### src/rtl/stage_bus_fifo.sv
// Valid/ready packet FIFO between adjacent pipeline stages, with occupancy,
// almost-full hint, flush and sticky protocol-error flags. Optional
// empty-FIFO pass-through is enabled by defining STAGE_BUS_FIFO_BYPASS_EN.
module stage_bus_fifo #(
  parameter int WIDTH             = 64,
  parameter int DEPTH             = 4,
  parameter int ALMOST_FULL_LEVEL = DEPTH - 1,
  parameter bit ASSERT_EN         = 1'b1
) (
  input  logic                       clk,
  input  logic                       reset,
  input  logic                       flush,
  input  logic                       send_valid,
  output logic                       send_ready,
  input  logic [WIDTH-1:0]           send_data,
  output logic                       recv_valid,
  input  logic                       recv_ready,
  output logic [WIDTH-1:0]           recv_data,
  output logic [$clog2(DEPTH+1)-1:0] count,
  output logic                       almost_full,
  output logic                       overflow_err,
  output logic                       underflow_err
);

  localparam int PW = (DEPTH > 1) ? $clog2(DEPTH) : 1;
  localparam int CW = $clog2(DEPTH + 1);

  localparam logic [PW-1:0] LAST_PTR = PW'(DEPTH - 1);
  localparam logic [CW-1:0] FULL_CNT = CW'(DEPTH);
  localparam logic [CW-1:0] AF_CNT   = CW'(ALMOST_FULL_LEVEL);

  // Handshake: a side transfers on a rising edge only when its valid and
  // ready are both high and flush is low. send_ready depends on occupancy
  // only (never on recv_ready); recv_valid never depends on recv_ready.

  logic [WIDTH-1:0] mem [DEPTH];
  logic [PW-1:0]    wr_ptr;
  logic [PW-1:0]    rd_ptr;
  logic             empty;
  logic             bypass;
  logic             bypass_take;
  logic             push;
  logic             pop;

  assign empty      = (count == '0);
  assign send_ready = (count < FULL_CNT);

`ifdef STAGE_BUS_FIFO_BYPASS_EN
  // An empty FIFO presents the incoming packet directly; flush suppresses it.
  assign bypass      = empty && send_valid && !flush;
  assign bypass_take = bypass && recv_ready;
  assign recv_valid  = !empty || bypass;
  assign recv_data   = bypass ? send_data : mem[rd_ptr];
`else
  assign bypass      = 1'b0;
  assign bypass_take = 1'b0;
  assign recv_valid  = !empty;
  assign recv_data   = mem[rd_ptr];
`endif

  assign push = send_valid && send_ready && !flush && !bypass_take;
  assign pop  = !empty && recv_ready && !flush;

  assign almost_full = (count >= AF_CNT);

  function automatic logic [PW-1:0] ptr_inc(input logic [PW-1:0] p);
    return (p == LAST_PTR) ? '0 : p + 1'b1;
  endfunction

  // Storage is deliberately left unreset; only pointers and count qualify it.
  always_ff @(posedge clk) begin
    if (push) begin
      mem[wr_ptr] <= send_data;
    end
  end

  always_ff @(posedge clk or posedge reset) begin
    if (reset) begin
      wr_ptr <= '0;
      rd_ptr <= '0;
      count  <= '0;
    end else if (flush) begin
      wr_ptr <= '0;
      rd_ptr <= '0;
      count  <= '0;
    end else begin
      if (push) begin
        wr_ptr <= ptr_inc(wr_ptr);
      end
      if (pop) begin
        rd_ptr <= ptr_inc(rd_ptr);
      end
      case ({push, pop})
        2'b10:   count <= count + 1'b1;
        2'b01:   count <= count - 1'b1;
        default: count <= count;
      endcase
    end
  end

  // Protocol violations latch until reset; flush neither sets nor clears them.
  always_ff @(posedge clk or posedge reset) begin
    if (reset) begin
      overflow_err  <= 1'b0;
      underflow_err <= 1'b0;
    end else begin
      if (send_valid && !send_ready) begin
        overflow_err <= 1'b1;
      end
      if (recv_ready && !recv_valid) begin
        underflow_err <= 1'b1;
      end
    end
  end

`ifndef SYNTHESIS
  always @(posedge clk) begin
    if (ASSERT_EN && !reset) begin
      assert (!(send_valid && !send_ready))
        else $error("stage_bus_fifo: send_valid while send_ready is low");
      assert (!(recv_ready && !recv_valid))
        else $error("stage_bus_fifo: recv_ready while recv_valid is low");
    end
  end
`endif

endmodule

### config.mk
export PLATFORM = ihp-sg13g2
export DESIGN_NAME = stage_bus_fifo
export DESIGN_NICKNAME = d
export VERILOG_FILES = /design/src/rtl/stage_bus_fifo.sv
export SDC_FILE = /design/constraint.sdc
export NUM_CORES = 1
export LEC_CHECK = 0
export ABC_AREA = 1
export ABC_CLOCK_PERIOD_IN_PS = 2300
export BUFFER_PORTS_ARGS = -buffer_cell sg13g2_buf_4
export CAP_MARGIN = 20
export CORE_MARGIN = 20
export CORE_UTILIZATION = 35
export CTS_BUF_LIST = sg13g2_buf_4 sg13g2_buf_8 sg13g2_buf_16
export DETAILED_ROUTE_END_ITERATION = 10
export SLEW_MARGIN = 20
export SYNTH_ARGS = -nofsm -noshare
export SYNTH_HDL_FRONTEND = slang
export SYNTH_SLANG_ARGS = --single-unit
### constraint.sdc
create_clock -name clk -period 2.3 [get_ports clk]
set_clock_uncertainty 0.15 [all_clocks]
set_input_delay 0.345 -clock clk [delete_from_list [all_inputs] [get_ports clk]]
set_output_delay 0.345 -clock clk [all_outputs]
set_load 0.03 [all_outputs]
==> summary.md, run 1 <==
| Metric | Value |
|---|---|
| Post-synthesis instance area | `about 23000 um2` |
| Initial Utilization | `between 30% and 40%` |
| Max capacitance violation total | `0` |
| DP Worst Slack | `~0.48 ns` |
| Total routing resource utilization after global routing | `between 6 and 7%` |
| Synthesis-stage register bit count | `about 270` |
| Synth Warn # | `1` |
| Critical Setup Path Class | `flop to output pin` |
| Die area | `between 80000 and 90000 um2` |
| Slew margin rel. | `approximately nine tenths` |
| Remaining routing DRC violations | `0` |
| Final WL | `between 40 and 50 mm` |
| Worst Reg-to-Reg Cells | `6` |
| Total setup violations reported at the end of the flow | `0` |
| Final hold vios | `0` |
| Number of gates resized after cts | `0` |
| Crit path max fanout | `8` |
| Slowest Stage Delay on Critical Path | `0.26 ns` |
| Time the worst path needs with I/O delays and setup | `between 2 and 2.5 ns` |
| Total Negative Setup Slacks | `0 ns` |
| Largest area contributor in the netlist | `sg13g2_dfrbpq_1` |
| Antenna-violating nets left | `0` |
| Overflow left after global routing | `0` |
| Half-perimeter wire length after placement | `34.3 mm` |
| Mapped Cells | `1321` |
| Detailed router's first-iteration violation count | `about 380` |
| PnR worst setup slack | `between 0.15 and 0.2 ns` |
| Actual slew at the worst max-slew pin | `between 0.2 and 0.3 ns` |
| Synth area leaders | `sg13g2_dfrbpq_1 (57%), sg13g2_nand2_1 (13%), sg13g2_o21ai_1 (10%)` |
| Count of different cell masters after synthesis | `23` |
| Cells traversed along the worst timing path | `buf_2 -> buf_1 -> buf_1 -> buf_1 -> a21oi_1 -> a22oi_1 -> buf_4` |
| Instance count along the most critical hold path | `2` |
| Leakage power summed over all cells | `between 2 and 2.5 uW` |
| Area grow syn2layout | `22.7%` |
| Net switching power | `around 4600 uW` |
| Setup crit start kind | `flop` |
| Worst-case clock buffer depth | `3` |
| Switching share of power | `25.7%` |
| Via count | `9878` |
| Slowest cell on the critical path | `sg13g2_dfrbpq_1` |
| Chip Width | `~300 um` |
| CTS root buf | `sg13g2_buf_8` |
| IO Count | `between 100 and 150` |
| Outcome | `finished clean` |
| Setup crit end kind | `output pin` |
| Total power density per cell area | `around 640 nW/um2` |
| Setup repair after global routing missed its margin | `no` |
| Clock Power Share | `about a quarter` |
| Vias per cell | `around 5.4` |
| Post-synthesis sequential area ratio | `between 50 and 60%` |
| Portion of synthesized cell area occupied by the leading cell type | `56.9%` |
| Number of well taps | `0` |
| Global-route wire length before repair | `about 69 mm` |
| Final Max Tran Viols | `0` |
| Number of hold buffers added after CTS | `0` |
| Total number of placement rows | `66` |
| Inserted Clock Buffers | `43` |
| Highest Clock Rate | `between 400 and 500 MHz` |
| Pin count of the biggest net entering global routing | `9` |
| Number of buffers added on ports | `between 100 and 150` |
| Pins over their fanout limit | `0` |
| Number of antenna violations at the first check in global routing | `0` |
| Vias in the first global route | `10458` |
| Share of cells above drive strength 1 | `about an eighth` |
| Period utilization | `around 92%` |
| Die height | `around 300 um` |
| CTS tree | `built` |
| Core Box Area | `~64000 um2` |
| Max rail drop VDD | `about 0.014 V` |
| Syn Area/Cell | `about 17 um2` |
| Final-stage net count | `around 1900` |
| Final weighted congestion in routability-driven placement | `~0.53` |
| Crit path arrival time | `around 1.6 ns` |
| Required time of the worst setup path | `~1.8 ns` |
| Wirelength per Cell | `roughly 24 um` |
| Combinational share of power | `23.6%` |
| CTS clk-pin slew, worst paths | `0.03 ns` |
| Worst min path class | `input pin to flop` |
| Relative contribution of sequential cells to total power | `a little over half` |
| Most frequent CP cell | `sg13g2_buf_1` |
| Internal power contribution | `13400 uW` |
| Number of setup buffers added after CTS | `0` |
| Diode insertion count for antenna repair | `0` |
| DRT Pass-1 Iters | `4` |
| H-tree Lvls | `3` |
| Insertion delay to the later sink of the worst-skew pair | `0.31 ns` |
| Clk sinks | `265` |
==> Yosys cell counts <==
master and instances:
sg13g2_nor2_2 2, sg13g2_buf_16 15, sg13g2_nand2_2 3, sg13g2_o21ai_1 259, sg13g2_buf_1 28, sg13g2_nor3_2 1
sg13g2_nand2_1 397, sg13g2_dfrbpq_1 265, sg13g2_buf_4 6, sg13g2_nor2_1 3, sg13g2_xnor2_1 1, sg13g2_tiehi 1
sg13g2_nand3_1 6, sg13g2_nor2b_1 2, sg13g2_buf_8 39, sg13g2_a21oi_1 131, sg13g2_a21oi_2 1, sg13g2_a22oi_1 64
sg13g2_inv_2 2, sg13g2_buf_2 16, sg13g2_a21o_1 1, sg13g2_inv_1 74, sg13g2_nor3_1 4
==> power groups by stage <==
stage	sequential (uW)	combinational [uW]	clock, uW
3_5_place_dp	9490	4280	0
5_1_grt	9570	4720	4520
6_report	9430	4240	4310
4_1_cts	9450	4300	4370
2_1_floorplan	9280	2740	0
3_3_place_gp	9460	4180	0
==> sequential cells by signal, summed over array words and instances, names as in the netlist <==
name           flops
mem              256
count              3
rd_ptr             2
wr_ptr             2
overflow_err       1
underflow_err      1
==> worst max-delay path: cells and delay by family, from the launching register on <==
family | cells | cell delay (ns)
AOI/OAI and AO/OA | 2 | 0.21
DFF | 1 | 0.26
buffers and inverters | 5 | 0.85
==> per-layer routing <==
| layer | share of wire [%] | track usage, % | routed length (um) | vias up |
|---|---|---|---|---|
| Metal4 | 0.69 | 0.00975 | 306 | 0 |
| Metal2 | 53 | 15.6 | 23500 | 4426 |
| Metal3 | 46 | 11.0 | 20300 | 82 |
| Metal1 | - | - | - | 5370 |
| Metal5 | 0 | 0 | 0 | - |
==> area by class of cell <==
cell class | count | area, um2
clock buffer | 50 | 2070
clock inverter | 1 | 5.44
fill | 3871 | 35600
inverter | 76 | 417
multi-input combinational | 875 | 7360
sequential | 265 | 13000
tie | 256 | 1860
timing repair buffer | 305 | 3280
==> through the flow <==
| stage | hold WS [ns] | total power, uW | instance area (um2) | utilization, % | cells |
|---|---|---|---|---|---|
| 2_1_floorplan | 0.117 | 12000 | 24700 | - | 1576 |
| 3_3_place_gp | 0.123 | 13600 | 25900 | 40.7 | 1777 |
| 3_5_place_dp | 0.131 | 13800 | 25900 | 40.7 | 1777 |
| 4_1_cts | 0.0376 | 18100 | 28000 | 44.0 | 1828 |
| 5_1_grt | 0.0272 | 18800 | 28000 | 44.0 | 1828 |
| 6_report | 0.0561 | 18000 | 28000 | 44.0 | 1828 |
==> logic make-up after synthesis <==
| logic type | Yosys count | synth area share, % |
|---|---|---|
| compound gates | 456 | 18.7 |
| simple gates | 418 | 13.5 |
| flops | 265 | 56.9 |
| buf+inv | 180 | 10.8 |
| xor+xnor | 1 | 0.0637 |
| other cells | 1 | 0.0318 |
==> final timing paths <==
check / startpoint / to / slack (ns)
min reg2reg: underflow_err / underflow_err / 0.14
min in group asynchronous: reset / count[0] / 0.10
min: flush / rd_ptr[0] / 0.06
max in group asynchronous: reset / rd_ptr[1] / 1.55
max: rd_ptr[0] / recv_data[56] / 0.18
max reg2reg: count[2] / mem[3][27] / 0.70
==> cells in the final DEF (no fill, tap or decap), types with 2 or more instances in the layout <==
master and instances:
sg13g2_nor3_1 4, sg13g2_nand3_1 6, sg13g2_buf_1 151, sg13g2_nand2_1 397, sg13g2_nor2b_1 2, sg13g2_tiehi 256, sg13g2_o21ai_1 259, sg13g2_buf_8 9
sg13g2_inv_2 2, sg13g2_a22oi_1 64, sg13g2_buf_4 144, sg13g2_inv_1 75, sg13g2_buf_16 41, sg13g2_nor2_1 3, sg13g2_nor2_2 2, sg13g2_buf_2 10
sg13g2_a21oi_1 131, sg13g2_nand2_2 3, sg13g2_dfrbpq_1 265
Power figures use the tool's default switching activity.
==> inputs of run 2 (changes only) <==
- ABC_CLOCK_PERIOD_IN_PS: 2300 -> 2700
- clock period: 2.3 -> 2.7 ns (I/O delays scaled with it)
==> summary.md, run 2 (synthesis results as in run 1) <==
| Metric | Value |
|---|---|
| Total Negative Setup Slacks | `0 ns` |
| Worst-case clock buffer depth | `3` |
| Die area | `about 87000 um2` |
| Global-route wire length before repair | `about 68 mm` |
| Source of the worst register-to-register timing path | `count[2]` |
| Vias per cell | `between 5 and 6` |
| Relative contribution of sequential cells to total power | `roughly 53%` |
| Pin count of the biggest net entering global routing | `9` |
| Core Box Area | `about 64000 um2` |
| Terminus of the critical flop-to-flop path | `mem[0][27]` |
| CTS tree | `built` |
| Overflow left after global routing | `0` |
| Setup repair after global routing missed its margin | `no` |
| Actual slew at the worst max-slew pin | `~0.38 ns` |
| Max rail drop VDD | `0.00929 V` |
| Final WL | `around 44 mm` |
| Via count | `approximately 9900` |
| Number of buffers added on ports | `between 100 and 150` |
| Outcome | `finished clean` |
| Initial Utilization | `between 30% and 40%` |
| DP Worst Slack | `roughly 0.74 ns` |
| Max reg flops | `~260` |
| Commonest non-fill, non-tap cell in the layout | `sg13g2_nand2_1` |
| Share of cells above drive strength 1 | `between 10% and 20%` |
| Total of fill cells in the finished design | `~3900` |
| End of the worst hold path | `rd_ptr[1]` |
| Commonest non-fill, non-tap cells in the layout | `sg13g2_nand2_1 (397), sg13g2_dfrbpq_1 (265), sg13g2_o21ai_1 (259)` |
| Instance count along the most critical hold path | `2` |
| Total number of placement rows | `66` |
| Required time of the worst setup path | `2.14 ns` |
| Largest regs | `mem: 256 flops, count: 3 flops` |
| Remaining routing DRC violations | `0` |
| Final Total Pwr | `15300 uW` |
| Critical Setup Path Class | `flop to output pin` |
| Register with the most flip-flops | `mem` |
| Setup crit start kind | `flop` |
| IO Count | `~140` |
| Crit path max fanout | `8` |
| Clk sinks | `between 200 and 300` |
| Detailed router's first-iteration violation count | `403` |
| DRT Pass-1 Iters | `4` |
| Inserted Clock Buffers | `43` |
| Final-stage net count | `between 1500 and 2000` |
| Clock Power Share | `roughly a quarter` |
| CTS clk-pin slew, worst paths | `approximately 0.030 ns` |
| Combinational share of power | `a little under a quarter` |
| Highest Clock Rate | `between 400 and 500 MHz` |
| Total routing resource utilization after global routing | `under 10%` |
| PnR worst setup slack | `around 0.44 ns` |
| Number of gates resized after cts | `0` |
| Max capacitance violation total | `0` |
| Net switching power | `3880 uW` |
| Number of antenna violations at the first check in global routing | `0` |
| Diode insertion count for antenna repair | `0` |
| Crit path arrival time | `around 1.7 ns` |
| Total power density per cell area | `around 550 nW/um2` |
| Switching share of power | `between 20% and 30%` |
| Time the worst path needs with I/O delays and setup | `2.26 ns` |
| Number of well taps | `0` |
| HP Start | `flush` |
| Slew margin rel. | `between 80% and 90%` |
| Final weighted congestion in routability-driven placement | `~0.52` |
| Leakage power summed over all cells | `between 2 and 2.5 uW` |
| Total setup violations reported at the end of the flow | `0` |
| Final hold vios | `0` |
| Number of hold buffers added after CTS | `0` |
| Worst min path class | `input pin to flop` |
| Vias in the first global route | `roughly 10000` |
| CTS root buf | `sg13g2_buf_8` |
| Insertion delay to the later sink of the worst-skew pair | `about 0.30 ns` |
| H-tree Lvls | `3` |
| R2R setup slack | `about 1 ns` |
| Area grow syn2layout | `22.6%` |
| Number of setup buffers added after CTS | `0` |
| Die height | `between 200 and 300 um` |
| Worst Reg-to-Reg Cells | `7` |
| Setup crit end kind | `output pin` |
| Final Max Tran Viols | `0` |
| Internal power contribution | `11400 uW` |
| Chip Width | `a little under 300 um` |
| Antenna-violating nets left | `0` |
| Wirelength per Cell | `23.9 um` |
| Pins over their fanout limit | `0` |
| Period utilization | `83.8%` |
| Half-perimeter wire length after placement | `33.6 mm` |
-- run 2: cell types whose count changed in the layout (fill, tap and decap cells not counted) --
cell	previous run	this run
sg13g2_buf_1	151	146
sg13g2_buf_4	144	146
sg13g2_buf_2	10	8
-- run 2: worst max-delay path by stage --
| stage | from | endpoint | cells after the start |
|---|---|---|---|
| 6_report | rd_ptr[0] | recv_data[35] | 7 |
| 5_1_grt | rd_ptr[0] | recv_data[35] | 7 |
| 4_1_cts | rd_ptr[0] | recv_data[35] | 7 |
| 3_5_place_dp | send_valid | mem[0][27] | 9 |
| 3_3_place_gp | send_valid | mem[3][35] | 8 |
| 2_1_floorplan | rd_ptr[0] | recv_data[44] | 5 |
-- run 2: per-stage QoR --
step	cells	util, %	cell area (um2)	hold WS, ns
3_5_place_dp	1772	40.7	25900	0.130
3_3_place_gp	1772	40.7	25900	0.125
4_1_cts	1823	43.9	27900	0.0979
2_1_floorplan	1576	-	24700	0.117
5_1_grt	1823	43.9	27900	0.0857
6_report	1823	43.9	27900	0.122
-- run 2: worst max-delay path, cell delays in order, from the launching register on --
cell and delay (ns):
sg13g2_dfrbpq_1 0.21, sg13g2_buf_1 0.20, sg13g2_buf_1 0.22, sg13g2_buf_1 0.19, sg13g2_buf_1 0.18, sg13g2_a21oi_1 0.11, sg13g2_a22oi_1 0.13, sg13g2_buf_4 0.15
-- run 2: layout make-up --
type | count | area [um2] | share of cell area [%]
Clock inverter | 1 | 5.44 | 0.0195
Clock buffer | 50 | 2070 | 7.41
Inverter | 76 | 417 | 1.49
Sequential cell | 265 | 13000 | 46.5
Timing Repair Buffer | 300 | 3250 | 11.6
Tie cell | 256 | 1860 | 6.65
Multi-Input combinational cell | 875 | 7360 | 26.3
-- run 2: power by group through the flow --
stage	logic, uW	registers [uW]	clock network (uW)
3_3_place_gp	3560	8050	0
2_1_floorplan	2330	7900	0
3_5_place_dp	3620	8070	0
6_report	3580	8030	3660
4_1_cts	3640	8040	3710
5_1_grt	4000	8130	3860
-- run 2: routing by layer --
layer   up-vias  GRT usage [%]  wire length, um
Metal1     5355              -                -
Metal3       89           11.4            20700
Metal5        -              0                0
Metal4        0              0              389
Metal2     4440           14.7            22500
